--- src/rtl/store_seq_ctrl_if.sv ---
// Request/memory-control bundle between a store requester and store_seq_ctrl.
// The requester drives start/store_type/addr_in; the controller drives the rest.
interface store_seq_ctrl_if;
  logic        start;
  logic [1:0]  store_type;
  logic [31:0] addr_in;
  logic [31:0] mem_addr;
  logic        mem_wr;
  logic        mdr_load;
  logic [1:0]  controleSS;
  logic        busy;
  logic        done;
  logic        store_exc;

  modport master (
    output start, store_type, addr_in,
    input  mem_addr, mem_wr, mdr_load, controleSS, busy, done, store_exc
  );

  modport slave (
    input  start, store_type, addr_in,
    output mem_addr, mem_wr, mdr_load, controleSS, busy, done, store_exc
  );
endinterface

--- src/rtl/store_seq_ctrl.sv ---
// Store sequencer: read-modify-write for sb/sh, direct write for sw,
// and rejection of misaligned or illegal requests with a one-cycle exception pulse.
module store_seq_ctrl #(
  parameter int unsigned MEM_LATENCY = 1,
  parameter int unsigned CNT_W       = 4
) (
  input  logic            clk,
  input  logic            reset,
  store_seq_ctrl_if.slave bus
);

  typedef enum logic [1:0] {
    ST_SW  = 2'b00,
    ST_SB  = 2'b01,
    ST_SH  = 2'b10,
    ST_ILL = 2'b11
  } store_t;

  typedef enum logic [2:0] {
    S_IDLE,
    S_READ,
    S_LOAD,
    S_WRITE,
    S_DONE,
    S_EXC
  } state_t;

  state_t            state_q, state_d;
  logic [1:0]        type_q;
  logic [31:0]       addr_q;
  logic [CNT_W-1:0]  cnt_q;
  logic              accept;
  logic              exc_req;

  assign accept = (state_q == S_IDLE) && bus.start;

  // Word stores need 4-byte alignment, half stores 2-byte; bytes never misalign.
  assign exc_req = (bus.store_type == ST_ILL) ||
                   ((bus.store_type == ST_SW) && (bus.addr_in[1:0] != 2'b00)) ||
                   ((bus.store_type == ST_SH) && bus.addr_in[0]);

  // NOTE: sequential state uses non-blocking (<=) so every register samples
  // pre-edge values regardless of statement order.
  always_ff @(posedge clk) begin
    if (reset) begin
      state_q <= S_IDLE;
      type_q  <= 2'b00;
      addr_q  <= '0;
      cnt_q   <= '0;
    end else begin
      state_q <= state_d;
      if (accept) begin
        type_q <= bus.store_type;
        addr_q <= bus.addr_in;
        cnt_q  <= CNT_W'(MEM_LATENCY - 1);
      end else if (state_q == S_READ && cnt_q != '0) begin
        cnt_q <= cnt_q - 1'b1;
      end
    end
  end

  // NOTE: every always_comb output gets a default before the case so no
  // path leaves a variable unassigned (which would infer a latch).
  always_comb begin
    state_d = state_q;
    case (state_q)
      S_IDLE: begin
        if (bus.start) begin
          if (exc_req)                        state_d = S_EXC;
          else if (bus.store_type == ST_SW)   state_d = S_WRITE;
          else                                state_d = S_READ;
        end
      end
      S_READ:  if (cnt_q == '0) state_d = S_LOAD;
      S_LOAD:  state_d = S_WRITE;
      S_WRITE: state_d = S_DONE;
      S_DONE:  state_d = S_IDLE;
      S_EXC:   state_d = S_IDLE;
      default: state_d = S_IDLE;
    endcase
  end

  // Moore outputs: decoded only from state and latched registers.
  always_comb begin
    bus.mem_wr     = 1'b0;
    bus.mdr_load   = 1'b0;
    bus.controleSS = 2'b00;
    bus.done       = 1'b0;
    bus.store_exc  = 1'b0;
    bus.busy       = (state_q != S_IDLE);
    bus.mem_addr   = addr_q;
    case (state_q)
      S_LOAD:  bus.mdr_load = 1'b1;
      S_WRITE: begin
        bus.mem_wr     = 1'b1;
        bus.controleSS = type_q;
      end
      S_DONE:  bus.done      = 1'b1;
      S_EXC:   bus.store_exc = 1'b1;
      default: ;
    endcase
  end

endmodule

--- src/flat_wrapper.sv ---
// flat-port wrapper written by rule: the top's interface ports become plain ports
module store_seq_ctrl_flat 
#(
  parameter int unsigned MEM_LATENCY = 1,
  parameter int unsigned CNT_W       = 4
)
  (clk, reset, bus_start, bus_store_type, bus_addr_in, bus_mem_addr, bus_mem_wr, bus_mdr_load, bus_controleSS, bus_busy, bus_done, bus_store_exc);
  store_seq_ctrl_if bus_i ();
  input  logic clk;
  input  logic reset;
  input wire logic [$bits(bus_i.start)-1:0] bus_start;
  input wire logic [$bits(bus_i.store_type)-1:0] bus_store_type;
  input wire logic [$bits(bus_i.addr_in)-1:0] bus_addr_in;
  output wire logic [$bits(bus_i.mem_addr)-1:0] bus_mem_addr;
  output wire logic [$bits(bus_i.mem_wr)-1:0] bus_mem_wr;
  output wire logic [$bits(bus_i.mdr_load)-1:0] bus_mdr_load;
  output wire logic [$bits(bus_i.controleSS)-1:0] bus_controleSS;
  output wire logic [$bits(bus_i.busy)-1:0] bus_busy;
  output wire logic [$bits(bus_i.done)-1:0] bus_done;
  output wire logic [$bits(bus_i.store_exc)-1:0] bus_store_exc;
  assign bus_i.start = bus_start;
  assign bus_i.store_type = bus_store_type;
  assign bus_i.addr_in = bus_addr_in;
  assign bus_mem_addr = bus_i.mem_addr;
  assign bus_mem_wr = bus_i.mem_wr;
  assign bus_mdr_load = bus_i.mdr_load;
  assign bus_controleSS = bus_i.controleSS;
  assign bus_busy = bus_i.busy;
  assign bus_done = bus_i.done;
  assign bus_store_exc = bus_i.store_exc;
  store_seq_ctrl #(.MEM_LATENCY(MEM_LATENCY), .CNT_W(CNT_W)) u_core (.clk(clk), .reset(reset), .bus(bus_i));
endmodule
--- config.mk ---
export PLATFORM = asap7
export DESIGN_NAME = store_seq_ctrl_flat
export DESIGN_NICKNAME = d
export VERILOG_FILES = /design/src/rtl/store_seq_ctrl_if.sv /design/src/rtl/store_seq_ctrl.sv /design/src/flat_wrapper.sv
export SDC_FILE = /design/constraint.sdc
export NUM_CORES = 1
export LEC_CHECK = 0
export ABC_CLOCK_PERIOD_IN_PS = 220
export BUFFER_PORTS_ARGS = -buffer_cell BUFx4_ASAP7_75t_R
export CELL_PAD_IN_SITES_DETAIL_PLACEMENT = 1
export CELL_PAD_IN_SITES_GLOBAL_PLACEMENT = 2
export CORE_AREA = 0.8 0.8 10.1 10.3
export CORNER = BC
export CTS_BUF_LIST = BUFx2_ASAP7_75t_R
export DETAILED_ROUTE_END_ITERATION = 16
export DIE_AREA = 0 0 10.9 11.1
export PLACE_DENSITY_LB_ADDON = 0.1
export SYNTH_ARGS = -nofsm -noshare
export SYNTH_HDL_FRONTEND = slang
export SYNTH_SLANG_ARGS = --single-unit
--- constraint.sdc ---
# times in ps, capacitances in fF
create_clock -name clk -period 220 [get_ports clk]
set_clock_uncertainty 15 [all_clocks]
set_input_delay 22 -clock clk [delete_from_list [all_inputs] [get_ports clk]]
set_output_delay 22 -clock clk [all_outputs]
set_load 2 [all_outputs]
# Yosys cells after proc, flatten, opt, wreduce, memory -nomap -nowiden
# Cells that the tools add are included.
dict set report op_classes {
  n_addsub 1
  n_eq_ne 9
  muxes 10
  reduce_logical 14
}
# cell count
set op_table {}
lappend op_table {{$pmux 3 s4} 1}
lappend op_table {{$mux 3} 3}
lappend op_table {{$eq 3x2->1 const B} 2}
lappend op_table {{$eq 3x3->1 const B} 2}
lappend op_table {{$eq 2x2->1 const B} 2}
lappend op_table {{$logic_and 1x1->1} 4}
lappend op_table {{$logic_not 4->1} 1}
lappend op_table {{$mux 1} 4}
lappend op_table {{$mux 2} 2}
lappend op_table {{$ne 2x2->1 const B} 2}
lappend op_table {{$reduce_bool 4->1} 1}
lappend op_table {{$sub 4x1->4 const B} 1}
lappend op_table {{$eq 3x1->1 const B} 1}
lappend op_table {{$logic_not 3->1} 1}
lappend op_table {{$reduce_bool 3->1} 1}
lappend op_table {{$logic_not 2->1} 1}
lappend op_table {{$logic_or 1x1->1} 2}
lappend op_table {{$reduce_and 2->1} 1}
lappend op_table {{$reduce_bool 2->1} 1}
lappend op_table {{$reduce_or 2->1} 1}
dict set report word_totals {
  regBits 41
  in_bits 37
}

# Logic depth before layout (Yosys ltp)
# Gate-level depths: netlist (run 1).
dict set report depth {
  depth_word 7
  depth_mapped 6
  mapped_depth_nobuf 4
}

# Worst setup path before layout (run 1)
# Ideal clock, no wire load.
dict set report synth_path {
  kind {reg2reg}
  start {register u_core.state_q[0]}
  end {register u_core.cnt_q[0]}
  setup_time_ps 15.2
  t_arrival_ps 144.4
  required_ps 189.8
  setup_slack_ps 45.4
  path_stages_with_launch 6
  path_buffers 1
  synth_period_minus_slack_ps 174.6
  cell_sequence {DFFHQNx1 AND3x4 NAND2x2 BUFx6f AND2x4 OA211x2}
}
dict set report synth_via {
  elab_chain_len 3
}
# element line
set synth_rtl {}
lappend synth_rtl {{start: declaration} store_seq_ctrl.sv:28} ;# state_t state_q, state_d;
lappend synth_rtl {{start signal: assignment} store_seq_ctrl.sv:51} ;# state_q <= state_d;
lappend synth_rtl {{$logic_not 3->1} store_seq_ctrl.sv:35} ;# assign accept = (state_q == S_IDLE) && bus.start;
lappend synth_rtl {{$logic_and 1x1->1} store_seq_ctrl.sv:35}
lappend synth_rtl {{$reduce_or 2->1 (no line)} n/a}
lappend synth_rtl {{end signal: assignment} store_seq_ctrl.sv:55} ;# cnt_q <= CNT_W'(MEM_LATENCY - 1);
lappend synth_rtl {{end signal: assignment} store_seq_ctrl.sv:57} ;# cnt_q <= cnt_q - 1'b1;
lappend synth_rtl {{end: declaration} store_seq_ctrl.sv:31} ;# logic [CNT_W-1:0] cnt_q;
# Several ways; a longest one is shown, not always the timed one.
# A chain may end at the register's enable or synchronous reset.

# Worst setup path after layout (run 1)
dict set report layout_path {
  start {register u_core.state_q[1]}
  end {output bus_controleSS[0]}
}
dict set report layout_via {
  elab_chain_len 2
}
# element line
set layout_rtl {}
lappend layout_rtl {{$eq 3x2->1} store_seq_ctrl.sv:92} ;# case (state_q)
lappend layout_rtl {{$mux 2} store_seq_ctrl.sv:92}
lappend layout_rtl {{end: declaration} flat_wrapper.sv:17} ;# output wire logic [$bits(bus_i.controleSS)-1:0] bus_controleSS;
# Every way passes these cells.

==> results of run 1 <==
-- worst max-delay path: stages, from the launching register on --
cell	delay (ps)
DFFHQNx1	44
BUFx3	22
NOR2x1	12
NAND2x1	17
NOR2x1	10
BUFx4	20
-- routing by layer --
layer | vias to the layer above | global-route usage | share of wire
M7 | - | 0 | 0
M6 | 0 | 0 | 0
M5 | 0 | 0.0222 | 0.052
M4 | 44 | 0.0263 | 0.070
M3 | 97 | 0.110 | 0.44
M2 | 1006 | 0.129 | 0.43
M1 | 802 | - | -
-- stage by stage --
stage / total power, mW / setup slack (ps)
4_1_cts: 0.728 / 15.3
5_1_grt: 0.748 / 7.89
2_1_floorplan: 0.516 / 45.4
3_3_place_gp: 0.605 / 34.7
6_report: 0.719 / 17.5
3_5_place_dp: 0.604 / 34.1
-- power groups by stage --
stage	Combinational (mW)	Sequential, mW	Clock [mW]
6_report	0.249	0.343	0.128
5_1_grt	0.261	0.345	0.142
4_1_cts	0.252	0.343	0.133
3_5_place_dp	0.250	0.354	0
3_3_place_gp	0.251	0.354	0
2_1_floorplan	0.162	0.354	0
-- Yosys cell counts --
| cell | instances |
|---|---|
| INVx1 | 43 |
| DFFHQNx1 | 41 |
| OA211x2 | 37 |
| OR2x2 | 25 |
| BUFx2 | 7 |
| OR2x4 | 7 |
| NOR2x1 | 6 |
| OA21x2 | 6 |
| AND3x1 | 5 |
| BUFx6f | 5 |
| NAND2x1 | 4 |
| AOI21x1 | 3 |
| AND4x1 | 2 |
| AO21x1 | 2 |
| AND2x2 | 1 |
| AND2x4 | 1 |
| AND3x4 | 1 |
| AND5x1 | 1 |
| NAND2x2 | 1 |
| NAND3x1 | 1 |
| OR4x1 | 1 |
-- cell families after synthesis --
| group | count (synthesis) |
|---|---|
| buffers and inverters | 55 |
| AO/OA/AOI/OAI | 48 |
| AND/OR/NAND/NOR | 56 |
| flip-flops | 41 |
-- flip-flops by register name (all words and copies together), names as in the netlist --
register	flops
u_core.state_q	3
u_core.cnt_q	4
u_core.bus.mem_addr	32
u_core.type_q	2
-- layout make-up --
type | instances | area (µm²) | share of cell area
clock buffers | 6 | 0.437 | 0.0122
clock inverters | 1 | 0.0583 | 0.00163
inverters | 43 | 1.88 | 0.0527
multi-input cells | 104 | 10.9 | 0.306
flip-flops and latches | 41 | 12.0 | 0.335
well taps | 70 | 2.04 | 0.0571
repair buffers | 84 | 8.41 | 0.236
-- how the worst min path moves through the flow --
stage / end / slack (ps) / startpoint / cells after the start
global route: u_core.type_q[1]$_SDFFE_PP0P_ / 3 / bus_store_type[1] / 3
detailed placement: u_core.bus.mem_addr[24]$_SDFFE_PP0P_ / 36 / u_core.bus.mem_addr[24]$_SDFFE_PP0P_ / 2
finish: u_core.type_q[1]$_SDFFE_PP0P_ / 5 / bus_store_type[1] / 3
CTS: u_core.type_q[1]$_SDFFE_PP0P_ / 4 / bus_store_type[1] / 3
global placement: u_core.bus.mem_addr[17]$_SDFFE_PP0P_ / 36 / u_core.bus.mem_addr[17]$_SDFFE_PP0P_ / 2
floorplan: u_core.type_q[0]$_SDFFE_PP0P_ / 18 / bus_store_type[0] / 1
-- timing repair --
item | 4_1_cts | 5_1_grt
hold endpoints to repair | 2 | 0
hold buffers | 2 | 0
setup endpoints to repair | 0 | 0
==> flow_summary.yaml, run 1 <==
run_status:
  status: "finished, final reports clean"
worst_setup_path:
  crit_type: "reg2out"
  endpoint_kind: "output port"
  worst-path-max-fanout: 8
  r2r_start: "u_core.state_q[2]$_SDFFE_PP0P_"
  r2r_setup_slack_ps: 38
  worstPathRequired_ps: 183
  start_kind: "flip-flop"
  reg2reg_depth: 5
  startpoint: "u_core.state_q[1]$_SDFFE_PP0P_"
  r2r_end: "u_core.bus.mem_addr[28]$_SDFFE_PP0P_"
  cp_data_arrival_time_ps: 166
  critPathCapture: "bus_controleSS[0]"
pwr:
  clkPwrFrac: 0.178
  p_int_uw: 515
  p_per_area_nw_per_um2: 20100
  seqPwrFrac: 0.477
  p_comb_frac: 0.346
  p_leak_nw: 23.9
  power_switching_uw: 204
  vdd_drop_max_uv: 3540
  p_sw_frac: 0.283
synth:
  syn_inst: 200
  synth_comb_area_leader: "simple AND/OR/NAND/NOR gates"
  synthDistinctLibCells: 21
  synth_area_per_cell_um2: 0.130
  synth_top_cell_area_share: 0.460
  seq_area_frac_synth: 0.460
  yosysWarningCount: 1
  syn_area_um2: 26.0
  synthAdderAreaFrac: 0
  yosys.area_share.simple: 0.211
  synth_area_leader_cell: "DFFHQNx1"
  syn_nets: 237
  synth_compound_area_frac: 0.210
  ys_ff_latch: 41
  synth_xor_area_frac: 0
  synth_area_leaders: "DFFHQNx1 (46%), OA211x2 (17%), OR2x2 (8.4%)"
final_layout:
  area_growth_pct: 37.3
  layout-drive-gt1-share: 0.609
  fin_area_um2: 35.7
  layout_commonest_cell: "BUFx4"
  finish.utilization: 0.407
  final_net_count: 316
  nFillCells: 573
  antenna_cells: 0
  final_cell_mix: "BUFx4 (75), INVx1 (43), DFFHQNx1 (41)"
  instances_no_fill: 349
sta:
  period_share: 0.921
  setup_viol: 0
  rsz0062_at_grt: "no"
  max_freq_mhz: 4940
  drv_slew: 0
  worstMarginPinSlew_ps: 84.2
  setup-tns-final_ps: 0
  final_hold_viol_count: 0
  holdWs_ps: 5.26
  maxSlewHeadroom: 0.737
  fin_crit_ps: 203
routing:
  drc_errors: 0
  first_iter_violations: 56
  num_vias: 1949
  wl_m3_um: 246
  wire_per_inst_um: 1.60
  wl_um: 559
  postRouteAntennaNets: 0
  vias_per_cell: 5.58
  dr_wl_m4_um: 39
  first_pass_iters: 2
  m2_length_um: 243
floorplan:
  dieArea_um2: 121
  fp.dieH_um: 11.1
  initial_core_util: 0.296
  core_um2: 87.8
  pin_count: 76
  num_rows: 35
  fp.dieW_um: 10.9
global_route:
  overflow: 0
  gr-usage-all-layers: 0.0586
  grt_max_degree: 33
  grt_pass1_wl_um: 915
  grt_pass1_vias: 1979
clocking:
  cts_tree: "built"
  cts.clk_slew.worst_paths_ps: 27
  cts_sinks: 41
  root_buffer: "BUFx2"
  cts_made_buffers: 5
  cts_setup_buffers: 0
  htreeDepth: 2
  ctsResizeCount: 0
  cts_buffer_depth: 2
  clock_latency_ps: 39
placed_design:
  hpwl_um: 415
  dpl_cell_area_um2: 35.1
  gp_congestion: 0.528
  io_buffers: 75
  dp_cells: 340
flow_run:
  drv_cap: 0
hold_path:
  min_path_type: "in2reg"
Note: power is estimated with default switching activity, not from simulation.
==> run 2: changes to the inputs <==
--- a/config.mk
+++ b/config.mk
@@ -5,15 +5,15 @@
 export SDC_FILE = /design/constraint.sdc
 export NUM_CORES = 1
 export LEC_CHECK = 0
-export ABC_CLOCK_PERIOD_IN_PS = 220
+export ABC_CLOCK_PERIOD_IN_PS = 244
 export BUFFER_PORTS_ARGS = -buffer_cell BUFx4_ASAP7_75t_R
 export CELL_PAD_IN_SITES_DETAIL_PLACEMENT = 1
 export CELL_PAD_IN_SITES_GLOBAL_PLACEMENT = 2
-export CORE_AREA = 0.8 0.8 10.1 10.3
+export CORE_AREA = 0.8 0.8 9.7 9.9
 export CORNER = BC
 export CTS_BUF_LIST = BUFx2_ASAP7_75t_R
 export DETAILED_ROUTE_END_ITERATION = 16
-export DIE_AREA = 0 0 10.9 11.1
+export DIE_AREA = 0 0 10.5 10.7
 export PLACE_DENSITY_LB_ADDON = 0.1
 export SYNTH_ARGS = -nofsm -noshare
 export SYNTH_HDL_FRONTEND = slang
==> constraint.sdc (replaced) <==
# times in ps, capacitances in fF
create_clock -name clk -period 244 [get_ports clk]
set_clock_uncertainty 15 [all_clocks]
set_input_delay 24.4 -clock clk [delete_from_list [all_inputs] [get_ports clk]]
set_output_delay 24.4 -clock clk [all_outputs]
set_load 2 [all_outputs]
==> run 2 against run 1 <==
  * Sequential share of layout area increased by 0.40 points
  * Wire length decreased by 3.9%
  * Worst hold slack improved by 2.2 ps
  * Worst setup slack improved by 20 ps
  * Count of clock-buffer cells in the layout decreased by 1
  * Power decreased by 10%
  * Sequential power decreased by 9.3%
  * First-iteration DRC count decreased by 11%
==> flow_summary.yaml, run 2 (synthesis results as in run 1) <==
clocking:
  cts.clk_slew.worst_paths_ps: 26
  cts_sinks: 41
  htreeDepth: 2
  ctsHoldBuffers: 2
  cts_tree: "built"
  cts_setup_buffers: 0
  ctsResizeCount: 0
  cts_buffer_depth: 2
  cts_made_buffers: 5
  clock_latency_ps: 39
  root_buffer: "BUFx2"
pwr:
  vdd_drop_max_uv: 3640
  p_total_uw: 647
  p_leak_nw: 23.6
  p_per_area_nw_per_um2: 18300
routing:
  first_pass_iters: 2
  num_vias: 1935
  vias_per_cell: 5.66
  postRouteAntennaNets: 0
  wl_um: 537
  first_iter_violations: 50
  wire_per_inst_um: 1.57
  drc_errors: 0
worst_setup_path:
  endpoint_kind: "output port"
  path_cells: "BUFx3, NOR2x1, NAND2x1, NOR2x1, BUFx4"
  crit_buf_inv: 2
  crit_path_max_incr_delay_ps: 45
  crit_type: "reg2out"
  cp_data_arrival_time_ps: 167
  cpMaxStageDelayCell: "DFFHQNx1"
  start_kind: "flip-flop"
  crit_top_cell: "NOR2x1"
  cp_top_family: "flip-flops"
  worst-path-max-fanout: 8
  worstPathRequired_ps: 205
floorplan:
  fp.dieH_um: 10.7
  pin_count: 76
  num_rows: 33
  fp.dieW_um: 10.5
  initial_core_util: 0.330
  core_um2: 78.9
  dieArea_um2: 112
sta:
  setup-tns-final_ps: 0
  worstMarginPinSlew_ps: 96.9
  rsz0062_at_grt: "no"
  finalWorstSetupSlack_ps: 37.3
  maxSlewHeadroom: 0.697
  setup_viol: 0
  period_share: 0.847
  max_freq_mhz: 4840
  drv_slew: 0
  fin_crit_ps: 207
  final_hold_viol_count: 0
placed_design:
  io_buffers: 75
  place_ws_ps: 36.2
  hpwl_um: 393
  dp_cells: 332
  gp_congestion: 0.503
final_layout:
  finish.utilization: 0.447
  area_growth_pct: 35.7
  layout-drive-gt1-share: 0.605
  layout_commonest_cell: "BUFx4"
  final_cell_mix: "BUFx4 (75), INVx1 (43), DFFHQNx1 (41)"
  instances_no_fill: 342
  antenna_cells: 0
  final_net_count: 312
  largest_register_ffs: 32
run_status:
  status: "finished, final reports clean"
global_route:
  grt_pass1_vias: 2068
  grt_pass1_wl_um: 881
  grt_max_degree: 38
  gr-usage-all-layers: 0.0614
  overflow: 0
flow_run:
  drv_cap: 0
hold_path:
  min_path_type: "in2reg"
## run 2: cell count changes in the layout (fill, tap and decap cells not counted), sizes merged
cell	change
BUF	-5
INV	+2
## run 2: per-layer routing
metal  vias to the layer above  wire [µm]  GRT usage
M1                         795          -          -
M2                         993        228      0.134
M3                         102        232      0.113
M4                          45         47     0.0321
M5                           0         29     0.0221
M6                           0          0          0
M7                           -          0          0
## run 2: power by group
part / total, mW / leakage [nW] / internal (mW) / switching (mW)
clock: 0.117 / 0.315 / 0.0321 / 0.0849
sequential: 0.311 / 6.63 / 0.299 / 0.0114
combinational: 0.219 / 16.7 / 0.129 / 0.0904
total: 0.647 / 23.6 / 0.460 / 0.187
## run 2: worst reg2reg max path: cells and delay by family (launching register included)
| family | cells | stage delay, ps |
|---|---|---|
| AO/OA/AOI/OAI | 1 | 19 |
| flip-flops | 1 | 55 |
| AND/OR/NAND/NOR | 3 | 109 |
## run 2: through the flow
stage	hold slack, ps	cell area, µm²
2_1_floorplan	20.5	26.0
3_3_place_gp	36.2	34.6
3_5_place_dp	36.2	34.6
4_1_cts	6.04	35.3
5_1_grt	5.81	35.3
6_report	7.49	35.3
## run 2: final cells by class
| type | count | area (µm²) |
|---|---|---|
| Inverter | 43 | 1.88 |
| Tap cell | 66 | 1.92 |
| Clock buffer | 5 | 0.365 |
| Fill cell | 520 | 43.6 |
| Timing Repair Buffer | 80 | 8.06 |
| Clock inverter | 3 | 0.175 |
| Multi-Input combinational cell | 104 | 10.9 |
| Sequential cell | 41 | 12.0 |
## run 2: worst paths after layout
check | start | end | slack, ps | cells past startpoint
setup / recovery | u_core.state_q[1]$_SDFFE_PP0P_ | bus_controleSS[0] | 37 | 5
hold / removal | bus_store_type[1] | u_core.type_q[1]$_SDFFE_PP0P_ | 7 | 3
setup reg to reg | u_core.state_q[0]$_SDFFE_PP0P_ | u_core.bus.mem_addr[0]$_SDFFE_PP0P_ | 38 | 4
hold reg to reg | u_core.bus.mem_addr[24]$_SDFFE_PP0P_ | u_core.bus.mem_addr[24]$_SDFFE_PP0P_ | 37 | 2
==> run 3: changes to the inputs <==
--- a/config.mk
+++ b/config.mk
@@ -5,15 +5,15 @@
 export SDC_FILE = /design/constraint.sdc
 export NUM_CORES = 1
 export LEC_CHECK = 0
-export ABC_CLOCK_PERIOD_IN_PS = 244
+export ABC_CLOCK_PERIOD_IN_PS = 190
 export BUFFER_PORTS_ARGS = -buffer_cell BUFx4_ASAP7_75t_R
 export CELL_PAD_IN_SITES_DETAIL_PLACEMENT = 1
 export CELL_PAD_IN_SITES_GLOBAL_PLACEMENT = 2
-export CORE_AREA = 0.8 0.8 9.7 9.9
+export CORE_AREA = 0.8 0.8 10.6 10.8
 export CORNER = BC
 export CTS_BUF_LIST = BUFx2_ASAP7_75t_R
 export DETAILED_ROUTE_END_ITERATION = 16
-export DIE_AREA = 0 0 10.5 10.7
+export DIE_AREA = 0 0 11.4 11.6
 export PLACE_DENSITY_LB_ADDON = 0.1
 export SYNTH_ARGS = -nofsm -noshare
 export SYNTH_HDL_FRONTEND = slang
==> constraint.sdc (replaced) <==
# times in ps, capacitances in fF
create_clock -name clk -period 190 [get_ports clk]
set_clock_uncertainty 15 [all_clocks]
set_input_delay 19 -clock clk [delete_from_list [all_inputs] [get_ports clk]]
set_output_delay 19 -clock clk [all_outputs]
set_load 2 [all_outputs]
==> run 3 against run 2 <==
  * Flip-flop and latch count unchanged
  * Sequential share of layout area fell by 1.8 points
  * Power up 33%
  * Clock power rose by 28%
  * Critical path depth down 1
  * Worst setup slack got worse by 35 ps
  * First-iteration DRC count decreased by 4.0%
  * Critical path type unchanged
  * Critical endpoint is now bus_store_exc
==> flow_summary.yaml, run 3 (synthesis results as in run 1) <==
worst_setup_path:
  crit_type: "reg2out"
  cpMaxStageDelayCell: "DFFHQNx1"
  endpoint_kind: "output port"
  crit_top_cell: "BUFx3"
  worst-path-max-fanout: 5
  cp_data_arrival_time_ps: 153
  crit_path_max_incr_delay_ps: 43
  crit_buf_inv: 3
  worstPathRequired_ps: 156
  cp_top_family: "buffers and inverters"
  start_kind: "flip-flop"
  path_cells: "BUFx3, BUFx3, AND3x1, BUFx4"
sta:
  rsz0062_at_grt: "yes"
  final_hold_viol_count: 0
  fin_crit_ps: 187
  maxSlewHeadroom: 0.878
  setup_viol: 0
  drv_slew: 0
  setup-tns-final_ps: 0
  max_freq_mhz: 5340
  holdWs_ps: 1.57
  finalWorstSetupSlack_ps: 2.56
  worstMarginPinSlew_ps: 38.9
  period_share: 0.987
global_route:
  grt_pass1_wl_um: 945
  gr-usage-all-layers: 0.0549
  overflow: 0
  grt_max_degree: 37
  grt_pass1_vias: 2037
pwr:
  p_leak_nw: 25.8
  p_sw_frac: 0.285
  p_total_uw: 859
  vdd_drop_max_uv: 4280
  power_switching_uw: 245
  p_int_uw: 614
  p_comb_frac: 0.363
  seqPwrFrac: 0.462
  p_per_area_nw_per_um2: 23000
  clkPwrFrac: 0.175
final_layout:
  layout-drive-gt1-share: 0.637
  area_growth_pct: 43.4
  finish.utilization: 0.382
  layout_commonest_cell: "BUFx4"
  instances_no_fill: 363
  final_net_count: 326
  fin_area_um2: 37.3
  final_cell_mix: "BUFx4 (72), INVx1 (42), DFFHQNx1 (41)"
  largest_register_ffs: 32
  antenna_cells: 0
floorplan:
  core_um2: 97.6
  dieArea_um2: 132
  num_rows: 37
  initial_core_util: 0.266
  pin_count: 76
  fp.dieW_um: 11.4
  fp.dieH_um: 11.6
placed_design:
  io_buffers: 75
  gp_congestion: 0.507
  dpl_cell_area_um2: 35.6
  place_ws_ps: 13.6
  dp_cells: 346
  hpwl_um: 418
flow_run:
  drv_cap: 0
clocking:
  clock_latency_ps: 39
  cts.clk_slew.worst_paths_ps: 28
  root_buffer: "BUFx2"
  cts_made_buffers: 5
  cts_sinks: 41
  htreeDepth: 2
  cts_buffer_depth: 2
  cts_tree: "built"
run_status:
  status: "finished, final reports clean"
routing:
  wl_um: 580
  postRouteAntennaNets: 0
  drc_errors: 0
  first_iter_violations: 48
  vias_per_cell: 5.42
  wire_per_inst_um: 1.60
  first_pass_iters: 4
  num_vias: 1967
hold_path:
  min_path_type: "in2reg"
run 3: changes by cell type in the layout (fill, tap and decap cells not counted), sizes merged:
cell / before / now
BUF: 85 / 100
INV: 46 / 44
run 3: area by class of cell:
type,count,area (µm²)
clock buffers,6,0.437
clock inverters,1,0.0583
fillers,605,60.3
inverters,43,1.90
multi-input cells,104,11.1
flip-flops and latches,41,12.0
well taps,74,2.16
repair buffers,94,9.68
run 3: worst register-to-register path, stage by stage (launching register included):
cell	delay, ps
DFFHQNx1	43
BUFx3	17
AND3x4	21
NAND2x2	8
BUFx3	24
OR2x4	28
OA211x2	25
run 3: worst paths after layout:
check / startpoint / endpoint / slack (ps) / cells after the start
min reg2reg: u_core.bus.mem_addr[22]$_SDFFE_PP0P_ / u_core.bus.mem_addr[22]$_SDFFE_PP0P_ / 37 / 2
min: bus_addr_in[0] / u_core.state_q[1]$_SDFFE_PP0P_ / 2 / 4
max reg2reg: u_core.state_q[0]$_SDFFE_PP0P_ / u_core.bus.mem_addr[31]$_SDFFE_PP0P_ / 9 / 6
max: u_core.state_q[1]$_SDFFE_PP0P_ / bus_store_exc / 3 / 4
run 3: per-layer routing:
metal	up-vias	global-route usage	routed length, µm
M1	822	-	-
M2	1008	0.122	256
M3	91	0.104	257
M4	46	0.0222	37
M5	0	0.0214	29
M6	0	0	0
M7	-	0	0
run 3: power groups by stage:
stage | combinational (mW) | sequential, mW | clock, mW
after floorplan | 0.187 | 0.410 | 0
after global placement | 0.299 | 0.410 | 0
after detailed placement | 0.298 | 0.411 | 0
after CTS | 0.313 | 0.397 | 0.155
after global routing | 0.328 | 0.399 | 0.163
final | 0.312 | 0.397 | 0.150
run 3: what timing repair did:
| action | 4_1_cts | 5_1_grt |
|---|---|---|
| endpoints found under the setup margin | 4 | 6 |
| hold buffers | 2 | 0 |
| gates resized for setup | 3 | 5 |
| setup buffers | 6 | 2 |
| pin swaps | 1 | 3 |
| hold endpoints to repair | 3 | 0 |
